$ cat config.mk
export PLATFORM = asap7
export DESIGN_NAME = tx_fc_dllp_decoder
export DESIGN_NICKNAME = d
export VERILOG_FILES = /design/src/rtl/tx_fc_dllp_decoder_pkg.sv /design/src/rtl/tx_fc_dllp_decoder_scaler.sv /design/src/rtl/tx_fc_dllp_decoder.sv
export SDC_FILE = /design/constraint.sdc
export NUM_CORES = 1
export LEC_CHECK = 0
export BUFFER_PORTS_ARGS = -buffer_cell BUFx3_ASAP7_75t_R
export CAP_MARGIN = 5
export CORE_MARGIN = 2
export CORE_UTILIZATION = 55
export CORNER = BC
export CTS_CLUSTER_SIZE = 24
export DETAILED_ROUTE_END_ITERATION = 12
export GPL_TIMING_DRIVEN = 0
export HOLD_SLACK_MARGIN = 15.0
export PLACE_DENSITY_LB_ADDON = 0.12
export SYNTH_ARGS = -nofsm -noshare
export SYNTH_HDL_FRONTEND = slang
export SYNTH_SLANG_ARGS = --single-unit
$ cat constraint.sdc
# times in ps, capacitances in fF
create_clock -name clk -period 360 [get_ports clk]
set_input_delay 36 -clock clk [delete_from_list [all_inputs] [get_ports clk]]
set_output_delay 36 -clock clk [all_outputs]
set_load 1 [all_outputs]
$ cat src/rtl/tx_fc_dllp_decoder_pkg.sv
// Shared flow-control types and the Gen5 credit scale helper.
// Used by the transmit-side FC DLLP decoder and the receive-side FC logic.
// Pure declarations, no state.
package tx_fc_dllp_decoder_pkg;

  typedef enum logic [1:0] {
    FC_P   = 2'd0,
    FC_NP  = 2'd1,
    FC_CPL = 2'd2,
    FC_X   = 2'd3
  } FC_type_t;

  typedef enum logic [1:0] {
    DLLP_INIT1  = 2'd0,
    DLLP_INIT2  = 2'd1,
    DLLP_UPDATE = 2'd2,
    DLLP_RSVD   = 2'd3
  } fc_dllp_kind_t;

  typedef enum logic [1:0] {
    FC_INIT1 = 2'd0,
    FC_INIT2 = 2'd1,
    FC_READY = 2'd2
  } fc_init_state_t;

  // Working width of the scale helper; callers cast down to their field width.
  localparam int FC_SCALE_W = 32;

  // Scale 0/1 leave the value alone, 2 multiplies by 4, 3 by 16; the result
  // is masked to 'width' bits so callers see a zero-extended field.
  function automatic logic [FC_SCALE_W-1:0] fc_scale(
    input logic [FC_SCALE_W-1:0] value,
    input logic [1:0]            scale,
    input int                    width
  );
    logic [FC_SCALE_W-1:0] shifted;
    logic [FC_SCALE_W-1:0] mask;
    case (scale)
      2'd2:    shifted = value << 2;
      2'd3:    shifted = value << 4;
      default: shifted = value;
    endcase
    for (int i = 0; i < FC_SCALE_W; i++) begin
      mask[i] = (i < width);
    end
    return shifted & mask;
  endfunction

endpackage

$ cat src/rtl/tx_fc_dllp_decoder_scaler.sv
// Scales one raw FC credit field and flags a zero (infinite) raw value.
// Purely combinational, zero latency.
// No flow control; output follows input.
module tx_fc_scaler
  import tx_fc_dllp_decoder_pkg::*;
#(
  parameter int RAW_WIDTH = 8,
  parameter int OUT_WIDTH = 12
) (
  input  logic [RAW_WIDTH-1:0] raw,
  input  logic [1:0]           scale,
  output logic [OUT_WIDTH-1:0] scaled,
  output logic                 raw_zero
);

  // Scale and zero-extend; a raw value of zero advertises infinite credit.
  always_comb begin
    scaled   = OUT_WIDTH'(fc_scale(FC_SCALE_W'(raw), scale, OUT_WIDTH));
    raw_zero = (raw == '0);
  end

endmodule

$ cat src/rtl/tx_fc_dllp_decoder.sv
// Decodes InitFC1/InitFC2/UpdateFC DLLPs into Tx_FC credit-limit updates and runs FC init.
// One cycle from accepted DLLP to TypeFC/HdrFC/DataFC; status flags registered alongside.
// No backpressure: every presented DLLP is consumed in the cycle it is valid.
module tx_fc_dllp_decoder
  import tx_fc_dllp_decoder_pkg::*;
#(
  parameter int FC_HDR_WIDTH  = 12,
  parameter int FC_DATA_WIDTH = 16,
  parameter int INIT_TIMEOUT  = 4096
) (
  input  logic                     clk,
  input  logic                     arst,
  input  logic                     dllp_valid,
  input  logic [1:0]               dllp_kind,
  input  logic [1:0]               dllp_type,
  input  logic [1:0]               dllp_hdr_scale,
  input  logic [1:0]               dllp_data_scale,
  input  logic [7:0]               dllp_hdr_fc,
  input  logic [11:0]              dllp_data_fc,
  output logic [1:0]               TypeFC,
  output logic [FC_HDR_WIDTH-1:0]  HdrFC,
  output logic [FC_DATA_WIDTH-1:0] DataFC,
  output logic                     fc_init_done,
  output logic [2:0]               hdr_inf,
  output logic [2:0]               data_inf,
  output logic                     fc_init_timeout,
  output logic                     fc_proto_err
);

  localparam int CNT_W = $clog2(INIT_TIMEOUT + 1);

  fc_init_state_t           state_q, state_d;
  logic [2:0]               mask_q, mask_d;
  logic [CNT_W-1:0]         cnt_q, cnt_d;
  logic                     timeout_q, timeout_d;
  FC_type_t                 type_q, type_d;
  logic [FC_HDR_WIDTH-1:0]  hdr_q, hdr_d;
  logic [FC_DATA_WIDTH-1:0] data_q, data_d;
  logic [2:0]               hdr_inf_q, hdr_inf_d;
  logic [2:0]               data_inf_q, data_inf_d;
  logic                     err_q, err_d;

  logic [FC_HDR_WIDTH-1:0]  hdr_scaled;
  logic [FC_DATA_WIDTH-1:0] data_scaled;
  logic                     hdr_zero, data_zero;
  logic                     do_update;
  fc_dllp_kind_t            kind;
  FC_type_t                 in_type;
  logic [2:0]               type_oh;

  tx_fc_scaler #(.RAW_WIDTH(8), .OUT_WIDTH(FC_HDR_WIDTH)) u_hdr_scaler (
    .raw      (dllp_hdr_fc),
    .scale    (dllp_hdr_scale),
    .scaled   (hdr_scaled),
    .raw_zero (hdr_zero)
  );

  tx_fc_scaler #(.RAW_WIDTH(12), .OUT_WIDTH(FC_DATA_WIDTH)) u_data_scaler (
    .raw      (dllp_data_fc),
    .scale    (dllp_data_scale),
    .scaled   (data_scaled),
    .raw_zero (data_zero)
  );

  // FC_X shifts the one-hot out entirely, so it never matches a mask bit.
  assign kind    = fc_dllp_kind_t'(dllp_kind);
  assign in_type = FC_type_t'(dllp_type);
  assign type_oh = 3'b001 << dllp_type;

  // Next-state, credit forwarding, infinite tracking and error detection.
  always_comb begin
    state_d    = state_q;
    mask_d     = mask_q;
    cnt_d      = cnt_q;
    timeout_d  = timeout_q;
    type_d     = FC_X;
    hdr_d      = hdr_q;
    data_d     = data_q;
    hdr_inf_d  = hdr_inf_q;
    data_inf_d = data_inf_q;
    err_d      = 1'b0;
    do_update  = 1'b0;

    // The wait for InitFC1 is bounded only by a sticky flag; the FSM keeps waiting.
    if (state_q == FC_INIT1 && cnt_q != CNT_W'(INIT_TIMEOUT)) begin
      cnt_d = cnt_q + CNT_W'(1);
    end
    timeout_d = timeout_q | (cnt_d == CNT_W'(INIT_TIMEOUT));

    if (dllp_valid) begin
      if (in_type == FC_X) begin
        err_d = 1'b1;
      end else begin
        case (state_q)
          FC_INIT1: begin
            if (kind == DLLP_INIT1) begin
              // Repeated InitFC1 for a recorded type is normal retransmission.
              if ((mask_q & type_oh) == 3'b000) begin
                mask_d = mask_q | type_oh;
                type_d = in_type;
                hdr_d  = hdr_scaled;
                data_d = data_scaled;
                if (hdr_zero)  hdr_inf_d  = hdr_inf_q | type_oh;
                if (data_zero) data_inf_d = data_inf_q | type_oh;
              end
            end else begin
              err_d = 1'b1;
            end
          end
          FC_INIT2: begin
            if (kind == DLLP_INIT2) begin
              state_d = FC_READY;
            end else if (kind == DLLP_UPDATE) begin
              state_d   = FC_READY;
              do_update = 1'b1;
            end
          end
          FC_READY: begin
            if (kind == DLLP_UPDATE) do_update = 1'b1;
          end
          default: state_d = FC_INIT1;
        endcase
      end
    end

    // An infinite field keeps its limit; a nonzero value there is a protocol error.
    if (do_update) begin
      type_d = in_type;
      if ((hdr_inf_q & type_oh) != 3'b000) begin
        if (!hdr_zero) err_d = 1'b1;
      end else begin
        hdr_d = hdr_scaled;
      end
      if ((data_inf_q & type_oh) != 3'b000) begin
        if (!data_zero) err_d = 1'b1;
      end else begin
        data_d = data_scaled;
      end
    end

    if (state_q == FC_INIT1 && mask_d == 3'b111) begin
      state_d = FC_INIT2;
    end
  end

  // State and output registers, cleared asynchronously.
  always_ff @(posedge clk or posedge arst) begin
    if (arst) begin
      state_q    <= FC_INIT1;
      mask_q     <= 3'b000;
      cnt_q      <= '0;
      timeout_q  <= 1'b0;
      type_q     <= FC_X;
      hdr_q      <= '0;
      data_q     <= '0;
      hdr_inf_q  <= 3'b000;
      data_inf_q <= 3'b000;
      err_q      <= 1'b0;
    end else begin
      state_q    <= state_d;
      mask_q     <= mask_d;
      cnt_q      <= cnt_d;
      timeout_q  <= timeout_d;
      type_q     <= type_d;
      hdr_q      <= hdr_d;
      data_q     <= data_d;
      hdr_inf_q  <= hdr_inf_d;
      data_inf_q <= data_inf_d;
      err_q      <= err_d;
    end
  end

  assign TypeFC          = type_q;
  assign HdrFC           = hdr_q;
  assign DataFC          = data_q;
  assign fc_init_done    = (state_q == FC_READY);
  assign hdr_inf         = hdr_inf_q;
  assign data_inf        = data_inf_q;
  assign fc_init_timeout = timeout_q;
  assign fc_proto_err    = err_q;

endmodule

======== Yosys cells after proc, flatten, opt, wreduce, memory -nomap -nowiden ========
Index checks and enable logic that the tools add are counted.
cells by class
  shift-type cells ........................ 1
  bitwise gates (word level) .............. 8
  equality and inequality tests ........... 15
  muxes and demuxes ....................... 48
  reductions and logical operators ........ 14
  $add $sub $neg .......................... 1
operator list
  kind                                                                     number
  16-bit 2-to-1 mux                                                        7
  12-bit 2-to-1 mux                                                        7
  16-bit case mux with 2 select lines                                      1
  12-bit case mux with 2 select lines                                      1
  2-bit 2-to-1 mux                                                         11
  3-bit 2-to-1 mux                                                         5
  2-bit equality test, second input constant                               7
  13-bit by 1-bit adder with 13-bit output, second input constant          1
  13-bit equality test, second input constant                              1
  1-bit 2-to-1 mux                                                         13
  13-bit 2-to-1 mux                                                        1
  13-bit inequality test, second input constant                            1
  12-bit zero test                                                         1
  6-bit AND reduction                                                      2
  3-bit AND                                                                3
  3-bit bitwise OR                                                         3
  8-bit zero test                                                          1
  3-bit nonzero test                                                       2
  2-bit by 1-bit equality test with 1-bit output, second input constant    2
  2-bit zero test                                                          2
  2-bit by 1-bit inequality test with 1-bit output, second input constant  2
  4-bit inequality test, second input constant                             1
  2-bit case mux with 2 select lines                                       1
  4-bit AND reduction                                                      1
  other kinds (9)                                                          10
storage, ports and cells
  logic and storage cells ................. 97
  bits of input ports ..................... 31
  output and inout bits ................... 39
  bits in registers ....................... 56

======== Logic depth before layout (Yosys ltp) ========
Gate-level depths: netlist (run 1).
  depth after elaboration ................. 12
  gate-level depth with buffers ........... 7
  gate-level depth less buffers ........... 5

======== Cells and area by module ========
From an unflattened synthesis (run 1), not the netlist that was laid out.
unflattened totals
  cells, all modules ...................... 374
  area, all modules ....................... 49.412 µm²
modules (own cells, without submodules)
  module                         cells an instance  area an instance (µm²)  sequential area each (µm²)  times used
  tx_fc_dllp_decoder             283                41.334                  21.228                      1
  tx_fc_scaler at u_data_scaler  55                 4.884                   0.000                       1
  tx_fc_scaler at u_hdr_scaler   36                 3.193                   0.000                       1

======== Worst setup path before layout (run 1) ========
Ideal clock, no wire load.
  kind .................................... reg2reg
  start point ............................. register state_q[1]
  end point ............................... register data_q[2] (netlist: DataFC[2])
  period minus slack after synthesis ...... 224.5 ps
  library setup time ...................... 14.6 ps
  data arrival time ....................... 209.8 ps
  path buffers ............................ 1
  setup slack ............................. 135.5 ps
  cell stages (with the launch flop) ...... 7
  data required time ...................... 345.4 ps
  path through ............................ DFFASRHQNx1 -> XNOR2x1 -> OR5x1 -> OR3x2 -> NAND2x2 -> BUFx12f -> OA21x2
on the way
  longest elaborated chain between the ends .. 6
  elaborated cells on any way between the ends .. 11
  those cells by class .................... 2 x eq/ne; 8 x mux; 1 x reduce/logical
RTL lines
  item                    RTL line                   text
  from (decl)             tx_fc_dllp_decoder.sv:32   fc_init_state_t state_q, state_d;
  from (signal assigned)  tx_fc_dllp_decoder.sv:160  state_q <= state_d;
  2-bit zero test         tx_fc_dllp_decoder.sv:94   case (state_q)
  16-bit 2-to-1 mux       tx_fc_dllp_decoder.sv:94
  16-bit 2-to-1 mux       tx_fc_dllp_decoder.sv:91   if (in_type == FC_X) begin
  16-bit 2-to-1 mux       tx_fc_dllp_decoder.sv:90   if (dllp_valid) begin
  16-bit 2-to-1 mux       tx_fc_dllp_decoder.sv:134  if ((data_inf_q & type_oh) != 3'b000) begin
  16-bit 2-to-1 mux (*)   tx_fc_dllp_decoder.sv:127  if (do_update) begin
  to (signal assigned)    tx_fc_dllp_decoder.sv:166  data_q <= data_d;
  to (decl)               tx_fc_dllp_decoder.sv:38   logic [FC_DATA_WIDTH-1:0] data_q, data_d;
Mark *: on every way between the ends. The rest lies on a longest branch, timed or not.
A chain may end at the register's enable or synchronous reset.

======== Final worst setup path (run 1) ========
  start point ............................. register state_q[1]
  end point ............................... register data_q[4] (netlist: DataFC[4])
The elaborated chain is that of the path after synthesis.

==> results of run 1 <==
cells by family (layout without fill, tap and decap cells):
family,Yosys count,in the layout,share of synthesized area
buffers and inverters,87,181,0.100
flip-flops,56,56,0.443
AND/OR/NAND/NOR,101,101,0.196
other,1,56,0.000912
AO/OA/AOI/OAI,92,92,0.220
XOR/XNOR,12,12,0.0404
worst paths after layout:
path / end / slack (ps) / cells after the start
max in group asynchronous: TypeFC[0] / 275 / 5
min: cnt_q[4] / 17 / 4
min in group clk: DataFC[8] / 18 / 4
min reg2reg: hdr_inf[0] / 38 / 1
max: DataFC[4] / 113 / 6
max reg2reg: DataFC[4] / 113 / 6
worst max-delay path, cell delays in order, from the launching register on:
cell,delay (ps)
DFFASRHQNx1,67
XNOR2x1,23
OR5x1,44
OR3x2,39
BUFx4f,22
AO221x1,26
OAI21x1,7
registers in the layout, summed over array words and instances (netlist names):
name             cells
DataFC              16
fc_init_timeout      1
data_inf             3
TypeFC               2
mask_q               3
state_q              2
HdrFC               12
hdr_inf              3
fc_proto_err         1
cnt_q               13
cell usage in the layout (no fill, tap or decap), types with 2 or more instances in the layout:
master       instances
AND2x2              18
AND3x1              19
AND4x1               4
AO21x1              23
AO221x1             12
AO222x2              4
BUFx2               32
BUFx3               70
BUFx6f               3
DFFASRHQNx1         56
INVx1               69
NAND2x1             20
NAND2x2              2
NOR2x1               3
OA211x2             16
OA21x2               8
OAI21x1             28
OR2x2                8
OR3x1               10
OR4x1                7
OR4x2                2
OR5x1                5
TIEHIx1             56
XNOR2x2              4
XOR2x2               7
power by group through the flow:
| stage | combinational (mW) | sequential, mW | clock [mW] |
|---|---|---|---|
| after CTS | 0.377 | 0.362 | 0.124 |
| after detailed placement | 0.371 | 0.369 | 0 |
| after floorplan | 0.246 | 0.362 | 0 |
| after global routing | 0.393 | 0.368 | 0.132 |
| final | 0.373 | 0.362 | 0.123 |
| after global placement | 0.364 | 0.368 | 0 |
final cells by class:
cell class / instances / area, µm²
Buffer: 17 / 1.74
Clock buffer: 6 / 0.598
Sequential cell: 56 / 21.2
Tap cell: 66 / 1.92
Clock inverter: 2 / 0.408
Multi-Input combinational cell: 205 / 21.9
Fill cell: 438 / 21.5
Tie cell: 56 / 2.45
Timing Repair Buffer: 86 / 7.49
Inverter: 70 / 3.08
what timing repair did:
action,4_1_cts,5_1_grt
gates resized for setup,0,0
endpoints found under the hold margin,35,4
hold buffers,15,3
per-layer routing:
layer	up-vias	track usage	part of all wire
M7	-	0	0
M6	0	0	0
M5	0	0.0181	0.032
M4	47	0.0270	0.11
M3	239	0.146	0.51
M2	1987	0.148	0.35
M1	1416	-	-
metrics by stage:
| step | worst slack [ps] | instances | cell area (µm²) | hold WS [ps] |
|---|---|---|---|---|
| floorplan | 136 | 404 | 50.4 | 35.8 |
| global placement | 124 | 537 | 58.2 | 36.7 |
| detailed placement | 124 | 538 | 58.5 | 37.4 |
| CTS | 116 | 561 | 60.6 | 16.6 |
| global route | 107 | 564 | 60.8 | 15.4 |
| finish | 113 | 564 | 60.8 | 17.3 |
==> metrics, run 1 <==
status=finished clean; total of max-cap violations=0; crit share post-route=0.685; gr ovfl total=0; Iteration-0 DRC Markers=116; M2 WL=around 350 µm; Worst-Margin Slew=around 64 ps; CTS tree=built; Gate Count Post-Synth=approximately 350; count of cell types in the netlist=32; sequential share of power=0.421; Switch Pwr=about 0.29 mW; DP Wirelength=818 µm; ys flop type=DFFASRHQNx1; area leader, netlist=DFFASRHQNx1; Int Pwr=about 0.56 mW; IO Pins=70; average cell area after synthesis=approximately 0.14 µm²; Commonest cells post-synth=INVx1, DFFASRHQNx1, OAI21x1; Final Hold Fails=0; DR DRC count=0; post-route ant nets=0; die area=178 µm²; share of the yosys chip area belonging to registers=0.443; htree depth=2; switching portion of total power=0.344; Crit path arrival time=277 ps; clk sinks=56; Reg2Reg Launch Point=state_q[1]; gr usage total=0.0699; postcts setup bufs=0; Placer Congestion=between 0.5 and 0.6; Max-slew headroom=0.802; PnR Total Power=0.858 mW; Reg clk slew, reported paths=41 ps; Crit. End Element=flip-flop; Hold Path Class=primary input to async pin; final period demand of the worst path=247 ps; maximum clock insertion buffer count=2; DR vias=3689; Peak VDD IR=4020 µV; Initial Util=0.583; Worst Clk Skew=~6.3 ps; crit-path max FO=10; Seq cells post-synth=56; vias per inst=6.54; RSZ-0062 raised after global routing=no; Clk pwr share=0.143; max-slew violation count=0; vias in the first global route=3477; Area contributors post-synth=DFFASRHQNx1, OAI21x1, INVx1, AO21x1, OA211x2; Wirelength per Cell=1.82 µm; floorplan die height=between 10 and 15 µm; Initial DRT Pass Iterations=4; total wire length=a little over 1000 µm; Max Clk Rate=4050 MHz; M4 wire length=110 µm; Comb pwr share=0.435; total CTS buffers=5; Leakage=33.0 nW; core area=82.3 µm²; top-area cell type share of the netlist area=0.443; first-pass GRT wire length=1680 µm; pwr/cell area=14100 nW/µm²; routed wl M3=527 µm; Final Util=0.739; CP startpoint=state_q[1]; final net count=between 500 and 600; Row Count=33; PortBufs=67; dominant cell by count in the synthesized netlist=INVx1; worst path required time=around 400 ps; area delta synth->final=26.8%; Setup crit start kind=flip-flop; root buffer cell=BUFx2; Final setup viols=0; yosys warns=1; pin count of the biggest net entering global routing=40; share of layout cells above drive strength 1=0.367; cell area after synthesis=48.0 µm²; ANT cells=0; setup_tns=0 ps; CP Class=flip-flop to flip-flop; Clk Latency, worst-skew pair=46 ps; Post-synth ARST share=1.00; die width=between 10 and 15 µm
Note: power is estimated with default switching activity, not from simulation.
==> run 2, diff against run 1 <==
Settings changed: ABC_AREA set to 1.
Clock period 360 ps to 228 ps, I/O delays scaled along.
==> run 2 against run 1 <==
Via count up 13%. Clock skew grew 0.24 ps. Count of clock-buffer cells in the layout unchanged. Non-clock buffer count is 78 higher. Largest cell class unchanged. Clock power increased by 60%. Sequential power up 67%. Critical path depth rose by 3. Final cell count rose by 25%.
==> metrics, run 2 <==
count of cell types in the netlist=30 (-6.3%); Seq cells post-synth=56 (unchanged); yosys warns=1 (unchanged); total CTS buffers=5 (unchanged); ANT cells=0 (unchanged); Switch Pwr=0.700 mW (+140%); Worst Clk Skew=6.49 ps (+0.241 ps); Worst-Margin Slew=78.1 ps (+14.6 ps); gr ovfl total=0 (unchanged); worst path required time=260 ps (-130 ps); Worst Hold End=HdrFC[4]; floorplan die height=13.7 µm (+2.6%); fillers=449 (+2.5%); total wire length=1110 µm (+8.0%); Gate Count Post-Synth=404 (+16%); Peak VDD IR=7430 µV (+85%); switching portion of total power=0.387 (+0.0437); final period demand of the worst path=221 ps (-25.6 ps); crit share post-route=0.969 (+0.284); cell area after synthesis=51.6 µm² (+7.5%); Final Hold Fails=0 (unchanged); reg2reg path depth=9 (+3); Area contributors post-synth=DFFASRHQNx1, NOR2x1, INVx1, NAND2x1, AND2x2; Crit. End Element=flip-flop; core area=90.8 µm² (+10%); htree depth=2 (unchanged); final net count=666 (+26%); Leakage=38.5 nW (+17%); crit-path max FO=6 (-4); Setup crit start kind=flip-flop; maximum clock insertion buffer count=2 (unchanged); pwr/cell area=25300 nW/µm² (+80%); vias per inst=5.91 (-9.6%); Placer Congestion=0.544 (+0.89%); most frequent cells in the layout=BUFx3, BUFx2, INVx1, NOR2x1; gr usage total=0.0691 (-0.000837); average cell area after synthesis=0.128 µm² (-7.2%); Commonest cells post-synth=INVx1, NOR2x1, DFFASRHQNx1; Comb pwr share=0.556 (+0.121); share of the yosys chip area belonging to registers=0.412 (-0.0308); Max-slew headroom=0.756 (-0.0456); clk sinks=56 (unchanged); Row Count=35 (+6.1%); Iteration-0 DRC Markers=94 (-19%); status=finished clean; reg2reg end=DataFC[7]; area delta synth->final=38.3%; root buffer cell=BUFx2; DR vias=4175 (+13%); Reg2Reg Launch Point=state_q[0]; Clk Latency, worst-skew pair=46 ps (about the same); sequential share of power=0.335 (-0.086); worst hold start=dllp_hdr_fc[0]; vias in the first global route=3949 (+14%); area leader, netlist=DFFASRHQNx1; Max Clk Rate=4520 MHz (+12%); max-slew violation count=0 (unchanged); dominant cell by count in the synthesized netlist=INVx1; pin count of the biggest net entering global routing=33 (-18%); total of max-cap violations=0 (unchanged); Wirelength per Cell=1.57 µm (-14%); Largest register FFs=16 (unchanged); first-pass GRT wire length=1810 µm (+7.7%); Post-synth ARST share=1.00 (unchanged); CTS tree=built; Int Pwr=1.11 mW (+97%); DP Wirelength=778 µm (-4.8%); DR DRC count=0 (unchanged); hold path depth=4; Initial DRT Pass Iterations=3 (-1); post-route ant nets=0 (unchanged); top-area cell type share of the netlist area=0.412 (-0.0308); die width=13.7 µm (+2.6%); Hold Path Class=primary input to flip-flop; share of layout cells above drive strength 1=0.393 (+0.0256); most common cell after layout, fill and taps aside=BUFx3; PortBufs=69 (+3.0%); IO Pins=70 (unchanged); die area=187 µm² (+5.2%); placed cell count=599 (+11%); Final Util=0.785 (+0.0461); reg2reg setup slack=7 ps (-106 ps); Final setup viols=0 (unchanged); RSZ-0062 raised after global routing=yes; ys flop type=DFFASRHQNx1; Clk pwr share=0.109 (-0.034); CP Class=flip-flop to flip-flop; Reg clk slew, reported paths=42 ps (about the same); Non-Filler Instances=706 (+25%); Initial Util=0.568 (-0.0154); Crit path arrival time=254 ps (-23 ps)
run 2: changes by cell type after synthesis, moves of 6 or more:
cell,delta
OR2x2,-7
OA211x2,-15
AO21x1,+7
OR3x1,-10
AND2x2,+12
OAI21x1,-17
INVx1,+7
NOR2x1,+73
BUFx2,-6
AO21x2,+9
AND3x1,-12
AO22x1,+7
NAND2x1,+16
run 2: metrics by stage:
| stage | total power [mW] | setup slack [ps] | hold WS (ps) | instance area [µm²] | TNS, ps |
|---|---|---|---|---|---|
| final | 1.81 | 6.97 | 16.8 | 71.3 | 0 |
| after global routing | 1.88 | -2.58 | 14.6 | 71.3 | -9.07 |
| after CTS | 1.73 | 1.43 | 15.2 | 68.7 | 0 |
| after detailed placement | 1.50 | 5.34 | 37.1 | 62.4 | 0 |
| after global placement | 1.49 | 7.30 | 36.9 | 62.0 | 0 |
| after floorplan | 1.26 | 19.9 | 24.1 | 54.0 | 0 |
run 2: cell type report:
class,instances,area [µm²],area share
clock inverters,2,0.423,0.00593
repair buffers,169,14.0,0.196
flip-flops and latches,56,21.2,0.298
clock buffers,6,0.598,0.00838
multi-input cells,256,25.8,0.362
tie cells,56,2.45,0.0343
well taps,70,2.04,0.0286
inverters,79,3.50,0.0491
plain buffers,12,1.28,0.0180
run 2: worst max path at each step:
stage	startpoint	end	slack, ps	cells after the start
after CTS	state_q[1]	HdrFC[11]	1	9
after floorplan	state_q[0]	HdrFC[0]	20	9
after global routing	state_q[0]	DataFC[7]	-3	9
after detailed placement	cnt_q[4]	fc_init_timeout	5	12
final	state_q[0]	DataFC[7]	7	9
after global placement	cnt_q[4]	fc_init_timeout	7	12
run 2: repair_timing:
| action | in CTS | in global routing |
|---|---|---|
| pin swaps | 0 | 6 |
| endpoints found under the setup margin | 2 | 26 |
| setup buffers | 2 | 19 |
| hold endpoints to repair | 66 | 10 |
| hold buffers | 69 | 8 |
| resized for setup | 0 | 7 |
| cloned | 0 | 1 |
run 2: power groups by stage:
stage	Sequential, mW	Clock [mW]	Combinational (mW)
3_5_place_dp	0.622	0	0.876
3_3_place_gp	0.621	0	0.865
5_1_grt	0.614	0.211	1.06
2_1_floorplan	0.612	0	0.651
6_report	0.605	0.197	1.00
4_1_cts	0.610	0.198	0.922
run 2: routing by layer:
| metal | global-route usage | vias to the layer above | wire length, µm |
|---|---|---|---|
| M7 | 0 | - | 0 |
| M6 | 0 | 0 | 0 |
| M5 | 0.0179 | 0 | 35 |
| M4 | 0.0276 | 48 | 110 |
| M3 | 0.150 | 236 | 578 |
| M2 | 0.139 | 2219 | 381 |
| M1 | - | 1672 | - |
run 2: critical path: stages (launching register included):
cell	delay [ps]
DFFASRHQNx1	61
INVx2	16
NOR2x2	10
OA211x2	23
AND2x4	17
NAND2x2	9
OAI21x1	21
BUFx3	26
NOR2x1	9
AO21x1	12
run 2: kinds of logic (layout without fill, tap and decap cells):
group                  count (synthesis)  in the layout  synth area share
other                                  1             56          0.000848
AND/OR/NAND/NOR                      163            163             0.288
XOR/XNOR                               8              8            0.0249
buffers and inverters                 91            268            0.0905
flip-flops                            56             56             0.412
AO/OA/AOI/OAI                         85             85             0.184
==> run 3, diff against run 2 <==
Clock period 228 ps to 250 ps, I/O delays scaled along.
==> run 3 against run 2 <==
Die area unchanged. Highest routed layer unchanged. Worst setup slack better by 1.6 ps. Global-route usage fell by 0.090 points. Via count down 4.0%. First-iteration DRC count increased by 54%. Critical endpoint is now HdrFC[11]. Sequential power fell by 7.8%. Sequential share of layout area grew 1.2 points. Design area decreased by 4.0%. Clock skew decreased by 0.18 ps. Total power down 13%. Maximum frequency decreased by 8.4%. Largest power group unchanged.
==> metrics, run 3 (synthesized netlist as in run 2, its figures left out) <==
Initial Util=0.568 (unchanged); most common cell after layout, fill and taps aside=BUFx2; Crit-path slowest cell=DFFASRHQNx1; Clk pwr share=0.113 (+0.004); post-route ant nets=0 (unchanged); reg2reg end=HdrFC[11]; Initial DRT Pass Iterations=3 (unchanged); worst path required time=282 ps (+22 ps); Wirelength per Cell=1.55 µm (-0.81%); crit-path max FO=10 (+4); Setup crit start kind=flip-flop; root buffer cell=BUFx2; die width=13.7 µm (unchanged); floorplan die height=13.7 µm (unchanged); reg2reg setup slack=9 ps (+2 ps); area delta synth->final=32.9%; first-pass GRT wire length=1780 µm (-1.3%); Final Hold Fails=0 (unchanged); Reg2Reg Launch Point=state_q[1]; Max Clk Rate=4140 MHz (-8.4%); Hold Path Class=primary input to flip-flop; Clk Latency, worst-skew pair=46 ps (about the same); Worst-Margin Slew=81.2 ps (+3.16 ps); DR DRC count=0 (unchanged); Crit. End Element=flip-flop; Reg clk slew, reported paths=38 ps (-4 ps); DR vias=4007 (-4.0%); Non-Filler Instances=677 (-4.1%); M2 WL=372 µm (-2.4%); switching portion of total power=0.392 (+0.00508); Largest register FFs=16 (unchanged); Max-slew headroom=0.746 (-0.00988); M4 wire length=98 µm (-11%); pwr/cell area=23000 nW/µm² (-9.1%); Placer Congestion=0.544 (unchanged); most frequent cells in the layout=BUFx2, INVx1, NOR2x1, BUFx3; final net count=637 (-4.4%); CP Class=flip-flop to flip-flop; worst hold start=dllp_data_fc[0]; total wire length=1050 µm (-4.9%); Worst Hold End=DataFC[4]; CTS tree=built; DP Wirelength=778 µm (unchanged); gr ovfl total=0 (unchanged); sequential share of power=0.353 (+0.018); total of max-cap violations=0 (unchanged); max incr delay on CP=61 ps (about the same); Row Count=35 (unchanged); reg2reg path depth=10 (+1); Peak VDD IR=6480 µV (-13%); routed wl M3=544 µm (-5.9%); maximum clock insertion buffer count=2 (unchanged); gr usage total=0.0682 (-0.000901); core area=90.8 µm² (unchanged); placed cell count=599 (unchanged); total CTS buffers=5 (unchanged); Int Pwr=0.958 mW (-13%); Crit path arrival time=274 ps (+20 ps); pin count of the biggest net entering global routing=33 (unchanged); final period demand of the worst path=241 ps (+20.4 ps); Leakage=35.8 nW (-7.2%); IO Pins=70 (unchanged); critical-path cell list=INVx1 -> NOR2x1 -> OA211x2 -> AND2x2 -> INVx1 -> OAI22x1 -> BUFx6f -> NOR2x1 -> AO21x2 -> BUFx2; share of layout cells above drive strength 1=0.361 (-0.0323); Worst Clk Skew=6.32 ps (-0.176 ps); vias per inst=5.92 (about the same); Finished Cell Area=68.5 µm² (-4.0%); ANT cells=0 (unchanged); Iteration-0 DRC Markers=145 (+54%); vias in the first global route=3913 (-0.91%); crit share post-route=0.966 (-0.00385); htree depth=2 (unchanged); die area=187 µm² (unchanged); Comb pwr share=0.534 (-0.022); Final setup viols=0 (unchanged); PortBufs=69 (unchanged); RSZ-0062 raised after global routing=no; max-slew violation count=0 (unchanged); Placed Area=62.4 µm² (unchanged); clk sinks=56 (unchanged); status=finished clean; fillers=471 (+4.9%); Switch Pwr=0.619 mW (-12%); hold path depth=4 (unchanged); setup_tns=0 ps (unchanged)
[run 3: changes by cell type in the layout (fill, tap and decap cells not counted), sizes merged]
cell  change
BUF      -29
[run 3: per-layer routing]
metal / GRT usage / share of wire / up-vias
M1: - / - / 1614
M5: 0.0175 / 0.034 / 0
M6: 0 / 0 / 0
M2: 0.138 / 0.35 / 2124
M7: 0 / 0 / -
M3: 0.147 / 0.52 / 214
M4: 0.0282 / 0.093 / 55
[run 3: what timing repair did]
item,CTS,global route
endpoints found under the hold margin,66,6
setup buffers,0,0
hold buffers,64,6
resized for setup,0,0
[run 3: worst max-delay path by stage]
| stage | startpoint | to | cells past startpoint |
|---|---|---|---|
| 6_report | state_q[1] | HdrFC[11] | 10 |
| 5_1_grt | state_q[0] | HdrFC[11] | 10 |
| 4_1_cts | state_q[1] | HdrFC[11] | 10 |
| 3_5_place_dp | cnt_q[4] | fc_init_timeout | 12 |
| 3_3_place_gp | cnt_q[4] | fc_init_timeout | 12 |
| 2_1_floorplan | state_q[0] | HdrFC[0] | 9 |
[run 3: through the flow]
| step | utilization | hold slack, ps | total power, mW | worst slack (ps) |
|---|---|---|---|---|
| after floorplan | - | 26.3 | 1.15 | 41.9 |
| after global placement | 0.683 | 36.9 | 1.36 | 29.3 |
| after detailed placement | 0.687 | 37.1 | 1.37 | 27.3 |
| after CTS | 0.749 | 15.1 | 1.58 | 12.0 |
| after global routing | 0.754 | 15.1 | 1.64 | 0.735 |
| final | 0.754 | 17.2 | 1.58 | 8.60 |
[run 3: area by class of cell]
type	instances	area (µm²)	area share
buffer	12	1.18	0.0172
clock buffer	6	0.598	0.00873
tap	70	2.04	0.0298
multi-input combinational	256	25.6	0.374
sequential	56	21.2	0.310
clock inverter	2	0.423	0.00617
inverter	79	3.50	0.0511
tie	56	2.45	0.0358
timing repair buffer	140	11.5	0.167
[run 3: power by group through the flow]
| stage | registers [mW] | clock network [mW] | logic (mW) |
|---|---|---|---|
| global route | 0.566 | 0.192 | 0.886 |
| global placement | 0.567 | 0 | 0.789 |
| detailed placement | 0.567 | 0 | 0.799 |
| floorplan | 0.558 | 0 | 0.594 |
| finish | 0.558 | 0.178 | 0.842 |
| CTS | 0.558 | 0.181 | 0.843 |
[run 3: worst max-delay path, delay by kind of cell (launching register included)]
| family | cells | cell delay (ps) |
|---|---|---|
| AND/OR/NAND/NOR | 3 | 41 |
| buffers and inverters | 4 | 63 |
| flip-flops | 1 | 61 |
| AO/OA/AOI/OAI | 3 | 61 |
